File: config.mk
export PLATFORM = asap7
export DESIGN_NAME = mole_beat_scheduler
export DESIGN_NICKNAME = d
export VERILOG_FILES = /design/src/rtl/mole_beat_scheduler.sv
export SDC_FILE = /design/constraint.sdc
export NUM_CORES = 1
export LEC_CHECK = 0
export ABC_CLOCK_PERIOD_IN_PS = 1080
export BUFFER_PORTS_ARGS = -buffer_cell BUFx2_ASAP7_75t_R
export CAP_MARGIN = 5
export CORE_AREA = 1 1 13 13.2
export CORNER = WC
export CTS_CLUSTER_SIZE = 40
export DETAILED_ROUTE_END_ITERATION = 6
export DIE_AREA = 0 0 14 14.2
export PLACE_DENSITY = 0.87
export SYNTH_ARGS = -nofsm -noshare
export SYNTH_HDL_FRONTEND = slang
export SYNTH_SLANG_ARGS = --single-unit
export TNS_END_PERCENT = 1
File: constraint.sdc
# times in ps, capacitances in fF
create_clock -name clk -period 1080 [get_ports clk]
set_clock_uncertainty 20 [all_clocks]
set_input_delay 54 -clock clk [delete_from_list [all_inputs] [get_ports clk]]
set_output_delay 54 -clock clk [all_outputs]
set_load 5 [all_outputs]
File: src/rtl/mole_beat_scheduler.sv
// Beat scheduler: queues a mole-spawn request each time the playback address reaches the next beat
// of the active table (preset or DIY), and hands the requests out over a valid/ack FIFO.
module mole_beat_scheduler #(
  parameter int unsigned NUM_BEATS  = 6,
  parameter int unsigned ADDR_W     = 23,
  parameter int unsigned LOC_W      = 4,
  parameter int unsigned FIFO_DEPTH = 4,
  parameter logic [NUM_BEATS*ADDR_W-1:0] PRESET_ADDRS = '0,
  parameter logic [NUM_BEATS*LOC_W-1:0]  PRESET_LOCS  = '0,
  localparam int unsigned IW = $clog2(NUM_BEATS + 1),
  localparam int unsigned CW = $clog2(FIFO_DEPTH) + 1
) (
  input  logic                          clk,
  input  logic                          reset,
  input  logic [ADDR_W-1:0]             music_address,
  input  logic                          using_diy,
  input  logic [NUM_BEATS*ADDR_W-1:0]   diy_addresses,
  input  logic [NUM_BEATS*LOC_W-1:0]    diy_locations,
  input  logic                          mole_ack,
  output logic                          request_mole,
  output logic [LOC_W-1:0]              mole_location,
  output logic [CW-1:0]                 pending_count,
  output logic                          overflow
);

  localparam int unsigned PW    = $clog2(FIFO_DEPTH);
  localparam int unsigned TBL_N = 1 << IW;

  logic [IW-1:0]     ptr_q, ptr_d;
  logic [ADDR_W-1:0] prev_addr_q;
  logic              diy_q, diy_d;
  logic [LOC_W-1:0]  mem_q [FIFO_DEPTH];
  logic [LOC_W-1:0]  mem_d [FIFO_DEPTH];
  logic [PW-1:0]     rd_q, rd_d, wr_q, wr_d;
  logic [CW-1:0]     cnt_q, cnt_d;
  logic              req_q, req_d;
  logic [LOC_W-1:0]  loc_q, loc_d;
  logic              ovf_q, ovf_d;

  logic              tbl_switch, wrap, match, push, pop, full, accept;

  // Active table, padded to a power-of-two depth so ptr always indexes in range
  logic [ADDR_W-1:0] addr_tbl [TBL_N];
  logic [LOC_W-1:0]  loc_tbl  [TBL_N];

  for (genvar g = 0; g < TBL_N; g++) begin : g_tbl
    if (g < NUM_BEATS) begin : g_real
      assign addr_tbl[g] = diy_q ? diy_addresses[g*ADDR_W +: ADDR_W]
                                 : PRESET_ADDRS[g*ADDR_W +: ADDR_W];
      assign loc_tbl[g]  = diy_q ? diy_locations[g*LOC_W +: LOC_W]
                                 : PRESET_LOCS[g*LOC_W +: LOC_W];
    end else begin : g_pad
      assign addr_tbl[g] = '0;
      assign loc_tbl[g]  = '0;
    end
  end

  always_comb begin
    ptr_d = ptr_q;
    diy_d = diy_q;
    mem_d = mem_q;
    rd_d  = rd_q;
    wr_d  = wr_q;
    cnt_d = cnt_q;
    ovf_d = ovf_q;

    tbl_switch = (using_diy != diy_q);
    wrap       = (music_address < prev_addr_q);
    match      = (ptr_q < IW'(NUM_BEATS)) && (music_address >= addr_tbl[ptr_q]);
    push       = match && !tbl_switch && !wrap;
    pop        = req_q && mole_ack && !tbl_switch;
    full       = (cnt_q == CW'(FIFO_DEPTH));
    accept     = push && (!full || pop);

    if (tbl_switch) begin
      // New table: re-arm from entry 0 and discard requests from the old table
      ptr_d = '0;
      diy_d = using_diy;
      rd_d  = '0;
      wr_d  = '0;
      cnt_d = '0;
    end else begin
      if (wrap) begin
        ptr_d = '0;
      end else if (match) begin
        ptr_d = ptr_q + 1'b1;
      end
      if (pop) begin
        rd_d = rd_q + 1'b1;
      end
      if (accept) begin
        mem_d[wr_q] = loc_tbl[ptr_q];
        wr_d        = wr_q + 1'b1;
      end else if (push) begin
        ovf_d = 1'b1;
      end
      case ({accept, pop})
        2'b10:   cnt_d = cnt_q + 1'b1;
        2'b01:   cnt_d = cnt_q - 1'b1;
        default: cnt_d = cnt_q;
      endcase
    end

    // Head is taken from next-state storage so a push into an empty queue is visible at once
    req_d = (cnt_d != '0);
    loc_d = req_d ? mem_d[rd_d] : '0;
  end

  always_ff @(posedge clk) begin
    if (reset) begin
      ptr_q       <= '0;
      prev_addr_q <= '0;
      diy_q       <= using_diy;
      rd_q        <= '0;
      wr_q        <= '0;
      cnt_q       <= '0;
      req_q       <= 1'b0;
      loc_q       <= '0;
      ovf_q       <= 1'b0;
    end else begin
      ptr_q       <= ptr_d;
      prev_addr_q <= music_address;
      diy_q       <= diy_d;
      rd_q        <= rd_d;
      wr_q        <= wr_d;
      cnt_q       <= cnt_d;
      req_q       <= req_d;
      loc_q       <= loc_d;
      ovf_q       <= ovf_d;
    end
  end

  // Storage needs no reset: entries are only read while counted as valid
  always_ff @(posedge clk) begin
    mem_q <= mem_d;
  end

  assign request_mole  = req_q;
  assign mole_location = loc_q;
  assign pending_count = cnt_q;
  assign overflow      = ovf_q;

endmodule
======== Word-level counts from Yosys, hierarchy flattened ========
Index checks and enable logic that the tools add are counted.
cells by class
  $lt $le $gt $ge ......................... 7
  $add $sub $neg .......................... 5
  bitwise logic cells ..................... 6
  multiplexer cells ....................... 32
  reduce and logical (&&, ||, !) cells .... 17
  eq/ne operators ......................... 4
operator list
  operator                                            count
  two-way mux 23 bit                                  8
  binary-select mux 23 bit (select 3 bit)             1
  two-way mux 4 bit                                   11
  two-way mux 16 bit                                  2
  >= comparator 23 bit                                1
  < comparator 23 bit                                 1
  bitwise mux 16 bit                                  1
  binary-select mux 4 bit (select 3 bit)              1
  binary-select mux 4 bit (select 2 bit)              1
  demux 4 bit (select 2 bit)                          1
  logical AND 1 bit                                   7
  adder 3 x 1 -> 3 bit, second input constant         2
  >= comparator 3 bit, second input constant          2
  NOT 2 -> 3 bit                                      2
  one-hot mux 3 bit (2 select lines)                  1
  adder 2 x 1 -> 2 bit, second input constant         2
  >= comparator 4 bit, second input constant          1
  two-way mux 2 bit                                   2
  NOT 3 -> 4 bit                                      1
  OR reduction 2 bit                                  2
  equality test 3 bit, second input constant          1
  logical NOT 1 bit                                   3
  < comparator 3 x 1 -> 1 bit, second input constant  1
  < comparator 3 bit, second input constant           1
  12 further kinds                                    15
storage, ports and cells
  output and inout bits ................... 9
  bits of input ports ..................... 189
  bits in registers ....................... 56
  logic and storage cells ................. 84

======== Depth between registers and ports, before layout ========
Gate-level depths: netlist of run 1.
  depth after elaboration ................. 15
  depth in mapped cells ................... 18
  depth with buffers taken out ............ 13

======== Worst setup path after synthesis of run 1 ========
No wires, ideal clock.
  kind .................................... register -> register
  start point ............................. register ptr_q[1]
  end point ............................... register loc_q[0], in the netlist mole_location[0]
  library setup time ...................... 26.9 ps
  required time ........................... 1033.1 ps
  stages on the path, launching flop included .. 16
  arrival ................................. 739.2 ps
  path slack .............................. 294.0 ps
  path buffers ............................ 3
  clock period less this slack ............ 786.0 ps
  path through ............................ DFFHQNx1 INVx2 AND3x1 BUFx3 BUFx6f AOI21x1 XOR2x2 AND4x1 AND4x1 AO31x2 AO22x1 AOI211x1 OR3x1 AOI21x1 OA211x2 BUFx6f
on the way
  cells in the longest elaborated chain, start to end .. 15
  elaborated cells on any way between the ends .. 26
  those cells by class .................... order compare (2); eq/ne (2); mux (14); bitwise (2); reduce/logical (6)
ends and longest elaborated chain
  what                                                                        RTL line  text
  from (decl)                                                                 29        logic [IW-1:0] ptr_q, ptr_d;
  from (signal assigned)                                                      121       ptr_q <= ptr_d;
  NOT 3 -> 4 bit (not written as such)                                        69, 92
  binary-select mux 23 bit (select 3 bit)                                     69        match = (ptr_q < IW'(NUM_BEATS)) && (music_address >= addr_tbl[ptr_q]);
  two-way mux 23 bit (not written as such) (2 in series)                      69
  >= comparator 23 bit                                                        69
  logical AND 1 bit                                                           69
  logical AND 1 bit (2 in series)                                             70        push = match && !tbl_switch && !wrap;
  logical AND 1 bit                                                           73        accept = push && (!full || pop);
  equality test 2 x 1 -> 1 bit / equality test 2 bit (equally long branches)  97        case ({accept, pop})
  one-hot mux 3 bit (2 select lines)                                          97
  two-way mux 3 bit                                                           75        if (tbl_switch) begin
  nonzero test 3 bit                                                          105       req_d = (cnt_d != '0);
  NOT 1 bit (no line)                                                         n/a
  OR reduction 2 bit (no line)                                                n/a
  to (signal assigned)                                                        128       loc_q <= loc_d;
  to (decl)                                                                   37        logic [LOC_W-1:0] loc_q, loc_d;
Parallel ways exist; a longest one is shown, timed or not. The select of a mux whose other input is x is not followed.
A chain may end at the register's enable or synchronous reset.

======== Worst setup path after layout of run 1 ========
  start point ............................. register ptr_q[0]
  end point ............................... register loc_q[3], in the netlist mole_location[3]
Same word-level chain as after synthesis.

==> impl_metrics.tcl, run 1 <==
set metrics [dict create \
    hp-class "in2reg" \
    fp.coreArea_um2 142 \
    cp.arrival_ps 1015 \
    end_kind "flip-flop" \
    worstSetupPathDepth 14 \
    fp.dieH_um 14.2 \
    syn-num-nets 826 \
    fillCellCount 789 \
    ys.flop_type "DFFHQNx1" \
    wl_per_cell_um 1.90 \
    grt_pass1_wl_um 2790 \
    slowest_delay_ps 157 \
    first_pass_iters 3 \
    grt_max_degree 58 \
    hold_viol_final 0 \
    p_int_w 0.000114 \
    clk_latency_ps 88 \
    crit_chain "INVx3 > BUFx3 > AO211x2 > AO32x1 > NAND2x1 > OA222x2 > AO21x1 > AO21x1 > AO31x2 > AO21x1 > AND2x2 > AO22x1 > AOI221x1 > OA211x2" \
    fp-row-count 44 \
    die-area_um2 199 \
    rr_endpoint "mole_location[3]$_SDFF_PP0_" \
    required_ps 1127 \
    yosysTopAreaCellShare 0.220 \
    finalCritPeriodShare 0.896 \
    status "completed" \
    first_iter_violations 152 \
    syn2layout_area_growth_pct 22.6 \
    clock_sinks 56 \
    grt_pass1_vias 6176 \
    remaining_drc_errors 0 \
    critPathKind "reg2reg" \
    worstReg2RegStart "ptr_q[0]$_SDFFE_PP0P_" \
    initial_core_util 0.524 \
    worstSetupStartpoint "ptr_q[0]$_SDFFE_PP0P_" \
    cts_buffers 5 \
    drive_gt1_frac 0.561 \
    share_comb_of_total_power 0.428 \
    synth_cell_types 39 \
    track_usage 0.107 \
    ys_seq_area_frac 0.220 \
    yosysWarningCount 1 \
    clock_path_buffers 2 \
    ys_top_cells_by_area "DFFHQNx1 22%, AND2x2 14%, AO21x1 12%, OA211x2 4.7%, NAND2x1 4.4%" \
    syn_inst 637 \
    ioPinCount 198 \
    syn_area_um2 74.3 \
    routed_wl_um 1760 \
    crit_path_start_kind "flip-flop" \
    crit_family "compound AO/OA/AOI/OAI gates" \
    relSlewSlack 0.198 \
    m2Wirelength_um 615 \
    port_buffers 197 \
    holdPathStages 4 \
    crit_slowest_cell "DFFHQNx3" \
    seqCellArea_um2 16.4 \
    p_clk_frac 0.200 \
    fin_crit_ps 967 \
    p_seq_frac 0.372 \
    ir_worst_vdd_v 0.00104 \
    reg2regPathDepth 14 \
    crit_buf_inv 2 \
    syn_avg_cell_area_um2 0.117 \
    multiInputGateArea_um2 52.3 \
    synth_most_common_cell "AND2x2" \
    ys_seq_elements 56 \
    fmax_mhz 1030 \
    hpwlAfterDp_um 1490 \
    yosys.area.top_type "DFFHQNx1" \
    path_clk_slew_ps 48 \
    setup_viol 0 \
    power_w 0.000162 \
    n_antenna_cell 0 \
    power.share.switching 0.290 \
    routabilityCongestion 0.580 \
    htree_levels 2 \
    async_reset_ff_frac 0 \
    hold_start "reset" \
    root_buffer "BUFx4" \
    maxCapViolations 0 \
    via_count 6364 \
    p_per_area_nw_per_um2 1780 \
    crit_path_frequent_cell "AO21x1" \
    reg2reg_slack_ps 113 \
    ant_nets 0 \
    die_w_um 14 \
    fin_setup_tns_ps 0 \
    rsz0062_at_grt "false" \
    ys_top_cells_by_count "119 x AND2x2, 98 x AO21x1, 56 x DFFHQNx1" \
    dr_wl_m3_um 769 \
    cts_tree "done" \
    overflow 0 \
    cts_setup_buffers 0 \
    p_leak_nw 1050 \
    drv_slew 0 \
    viasPerCell 6.90 \
    worstPathMaxFanout 44 \
    p_switching_w 0.0000470 \
    num-nets-final 1022 \
    worst_pin_slew_ps 256 \
    wl_m4_um 266 \
    hold-path-endpoint "overflow$_SDFFE_PP0P_" \
]
==> registers in the layout, summed over array words and instances, names as in the netlist <==
register / count
prev_addr_q: 23
mem_q: 16
mole_location: 4
pending_count: 3
ptr_q: 3
rd_q: 2
wr_q: 2
diy_q: 1
overflow: 1
request_mole: 1
==> cells in the final DEF, fill, tap and decap left out, types with 6 or more instances in the layout <==
master    Yosys  layout
INVx1        35      35
XNOR2x2       8       8
BUFx2        22     228
AO221x1       6       6
OR2x2        15      15
AND3x1       29      29
AOI21x1      23      23
OA211x2      30      30
DFFHQNx1     56      55
NOR2x1       17      17
NAND3x1      11      11
OR3x1        10      10
AO21x1       98      98
AO22x1       19      19
AND2x2      119     119
XOR2x2       12      12
NAND2x1      37      37
AOI22x1       9       9
OA21x2       12      12
MAJx2        13      13
==> cell type report <==
cell class | count | share of cell area
Clock inverter | 1 | 0.000800
Timing Repair Buffer | 231 | 0.186
Sequential cell | 56 | 0.180
Clock buffer | 7 | 0.0126
Tap cell | 88 | 0.0282
Inverter | 38 | 0.0192
Multi-Input combinational cell | 501 | 0.574
==> tightest hold or removal path, stage by stage <==
cell    delay, ps
BUFx2          19
BUFx2          26
BUFx2          26
NOR2x1         14
==> cell families after synthesis <==
group	synth area share
AOI/OAI and AO/OA	0.329
buffers and inverters	0.0763
adders and majority gates	0.0230
DFF	0.220
and+or+nand+nor	0.304
xor gates and xnor gates	0.0479
==> per-stage QoR <==
stage | std cells | hold WS (ps) | cell area [µm²] | util | setup slack [ps]
4_1_cts | 922 | 2.36 | 91.1 | 0.643 | 122
2_1_floorplan | 637 | 28.9 | 74.3 | - | 294
3_3_place_gp | 887 | 48.8 | 87.9 | 0.620 | 132
6_report | 922 | 3.76 | 91.1 | 0.643 | 113
5_1_grt | 922 | 1.16 | 91.1 | 0.643 | 77.8
3_5_place_dp | 887 | 48.5 | 87.9 | 0.620 | 128
==> power groups by stage <==
stage	Sequential, W	Combinational, W	Clock (W)
after global routing	0.0000606	0.0000728	0.0000340
after floorplan	0.0000617	0.0000555	0
after global placement	0.0000625	0.0000674	0
after CTS	0.0000604	0.0000694	0.0000325
final	0.0000603	0.0000694	0.0000324
after detailed placement	0.0000624	0.0000679	0
==> repair_timing <==
item,in CTS,in global routing
resized for setup,0,0
hold buffers,27,0
hold endpoints to repair,25,0
==> worst max path at each step <==
stage                                  end  slack [ps]
6_report       mole_location[3]$_SDFF_PP0_         113
5_1_grt        mole_location[3]$_SDFF_PP0_          78
4_1_cts        mole_location[3]$_SDFF_PP0_         122
3_5_place_dp   mole_location[1]$_SDFF_PP0_         128
3_3_place_gp   mole_location[2]$_SDFF_PP0_         132
2_1_floorplan  mole_location[0]$_SDFF_PP0_         294
==> routing by layer <==
metal | track usage | vias to the layer above | share of wire
M7 | 0 | - | 0
M6 | 0 | 0 | 0
M5 | 0.0365 | 0 | 0.059
M4 | 0.0501 | 109 | 0.15
M3 | 0.205 | 487 | 0.44
M2 | 0.234 | 3141 | 0.35
M1 | - | 2627 | -
Note: power is estimated with default switching activity, not from simulation.
==> run 2, diff against run 1 <==
ABC_AREA = 1   (was default)
CORE_AREA = 1 1 14.2 14.4   (was 1 1 13 13.2)
DIE_AREA = 0 0 15.2 15.4   (was 0 0 14 14.2)
PLACE_DENSITY = 0.88   (was 0.87)
==> run 2 against run 1 <==
Total power up 11%. Combinational power increased by 26%. Fmax down 2.0%. Core utilization fell by 0.30 points. Largest power group unchanged.
==> impl_metrics.tcl, run 2 <==
set metrics [dict create \
    status "completed" \
    fp.coreArea_um2 174 \
    clock_path_buffers 2 \
    track_usage 0.112 \
    drv_slew 0 \
    die-area_um2 234 \
    yosysWarningCount 1 \
    htree_levels 2 \
    cts_buffers 5 \
    p_leak_nw 1270 \
    mostFrequentLayoutCell "BUFx2" \
    syn_area_um2 94.3 \
    hp-class "in2reg" \
    crit_chain "BUFx6f > BUFx24 > OAI21x1 > NOR2x1 > OAI21x1 > AOI21x1 > XOR2x2 > NAND2x1 > NOR2x1 > NAND2x1 > NOR2x1 > NAND2x1 > AOI21x1 > NAND3x1 > BUFx3 > NOR3x1 > OAI21x1 > AOI21x1 > NOR2x1 > NOR2x2" \
    via_count 7532 \
    first_pass_iters 4 \
    grt_pass1_vias 7490 \
    wl_m4_um 243 \
    cp.arrival_ps 1058 \
    crit_path_start_kind "flip-flop" \
    drive_gt1_frac 0.371 \
    worst_slack_ps 92.9 \
    routabilityCongestion 0.591 \
    relSlewSlack 0.292 \
    n_antenna_cell 0 \
    syn_inst 838 \
    ir_worst_vdd_v 0.000748 \
    ioPinCount 198 \
    place_ws_ps 130 \
    synthAdderAreaFrac 0.00278 \
    ctsHoldBuffers 24 \
    synth_cell_types 36 \
    grt_max_degree 87 \
    wl_per_cell_um 1.85 \
    fin_setup_tns_ps 0 \
    grt_pass1_wl_um 3430 \
    hold_viol_final 0 \
    hpwlAfterDp_um 1750 \
    ys_top_cells_by_area "DFFHQNx1 17%, NOR2x1 15%, OAI21x1 14%, AOI21x1 10%, NAND2x1 7.4%" \
    synth_compound_area_frac 0.339 \
    syn2layout_area_growth_pct 17.7 \
    reg2reg_slack_ps 93 \
    clock_sinks 56 \
    ys.flop_type "DFFHQNx1" \
    ys_seq_elements 56 \
    crit_family "simple AND/OR/NAND/NOR gates" \
    final_cell_mix "227 x BUFx2, 161 x NOR2x1, 115 x OAI21x1, 86 x INVx1, 82 x AOI21x1" \
    yosys.area.top_type "DFFHQNx1" \
    die_w_um 15.2 \
    yosysTopAreaCellShare 0.173 \
    fp.dieH_um 15.4 \
    power_w 0.000181 \
    ys_seq_area_frac 0.173 \
    cts_resized 0 \
    critPathKind "reg2reg" \
    largest_reg_flops 23 \
    cts_tree "done" \
    top_register "prev_addr_q" \
    crit_buf_inv 3 \
    ant_nets 0 \
    m2Wirelength_um 711 \
    viasPerCell 6.65 \
    crit_path_frequent_cell "NOR2x1" \
    syn-num-nets 1027 \
    worstPathMaxFanout 49 \
    maxCapViolations 0 \
    place_area_um2 107 \
    crit_slowest_cell "DFFHQNx3" \
    port_buffers 197 \
    fp-row-count 49 \
    slowest_delay_ps 131 \
    synth_most_common_cell "NOR2x1" \
    initial_core_util 0.543 \
    rsz0062_at_grt "false" \
    syn_avg_cell_area_um2 0.113 \
    clk_latency_ps 91 \
    num-nets-final 1223 \
    async_reset_ff_frac 0 \
    finalCritPeriodShare 0.914 \
    synthSimpleGateAreaFrac 0.330 \
    first_iter_violations 91 \
    fin_crit_ps 987 \
    end_kind "flip-flop" \
    fmax_mhz 1010 \
    remaining_drc_errors 0 \
    finish.instance_area_um2 111 \
    setup_viol 0 \
    fillCellCount 924 \
    overflow 0 \
    root_buffer "BUFx4" \
    synth_comb_area_leader "compound AO/OA/AOI/OAI gates" \
    ys_top_cells_by_count "161 x NOR2x1, 115 x OAI21x1, 86 x INVx1" \
    worst_pin_slew_ps 227 \
    routed_wl_um 2090 \
    dr_wl_m3_um 999 \
    p_per_area_nw_per_um2 1630 \
    required_ps 1151 \
    cts_setup_buffers 0 \
    path_clk_slew_ps 51 \
    synth_xor_area_frac 0.0595 \
]
## run 2: cell type report
type / count / area (µm²) / area share
multi-input combinational: 649 / 68.9 / 0.621
timing repair buffer: 232 / 17.4 / 0.157
sequential: 56 / 16.4 / 0.148
inverter: 90 / 4.10 / 0.0369
tap: 98 / 2.86 / 0.0257
clock buffer: 6 / 0.948 / 0.00853
clock inverter: 2 / 0.437 / 0.00394
## run 2: final timing paths
kind,from,end,depth (start not counted)
hold / removal,reset,prev_addr_q[0]$_SDFF_PP0_,3
hold reg to reg,mem_q[5]$_DFF_P_,mem_q[5]$_DFF_P_,2
setup / recovery,ptr_q[0]$_SDFFE_PP0P_,mole_location[2]$_SDFF_PP0_,20
setup reg to reg,ptr_q[0]$_SDFFE_PP0P_,mole_location[2]$_SDFF_PP0_,20
## run 2: worst register-to-register path: stages, from the launching register on
cell and delay [ps]:
DFFHQNx3 131, BUFx6f 67, BUFx24 99, OAI21x1 52, NOR2x1 24, OAI21x1 23, AOI21x1 35, XOR2x2 61
NAND2x1 29, NOR2x1 33, NAND2x1 36, NOR2x1 27, NAND2x1 26, AOI21x1 35, NAND3x1 44, BUFx3 82
NOR3x1 57, OAI21x1 27, AOI21x1 24, NOR2x1 32, NOR2x2 22
## run 2: where the power goes
| part | total [W] | internal, W | switching, W |
|---|---|---|---|
| Sequential | 0.0000609 | 0.0000571 | 0.00000371 |
| Clock | 0.0000326 | 0.0000151 | 0.0000176 |
| Combinational | 0.0000871 | 0.0000386 | 0.0000474 |
| Total | 0.000181 | 0.000111 | 0.0000687 |
## run 2: metal layers
metal  part of all wire  GRT usage
M7                    0          0
M6                    0          0
M5                0.066     0.0450
M4                 0.12     0.0506
M3                 0.48      0.221
M2                 0.34      0.232
## run 2: cell families after synthesis
family	count (synthesis)
simple gates	330
flops	56
compound gates	282
xor+xnor	35
buf+inv	133
fa+ha+maj	2
## run 2: metrics by stage
stage	instances	hold WS, ps	util
global placement	1099	47.9	0.619
CTS	1131	1.50	0.637
finish	1133	3.51	0.640
floorplan	838	42.8	-
detailed placement	1099	48.4	0.619
global route	1133	0.462	0.640
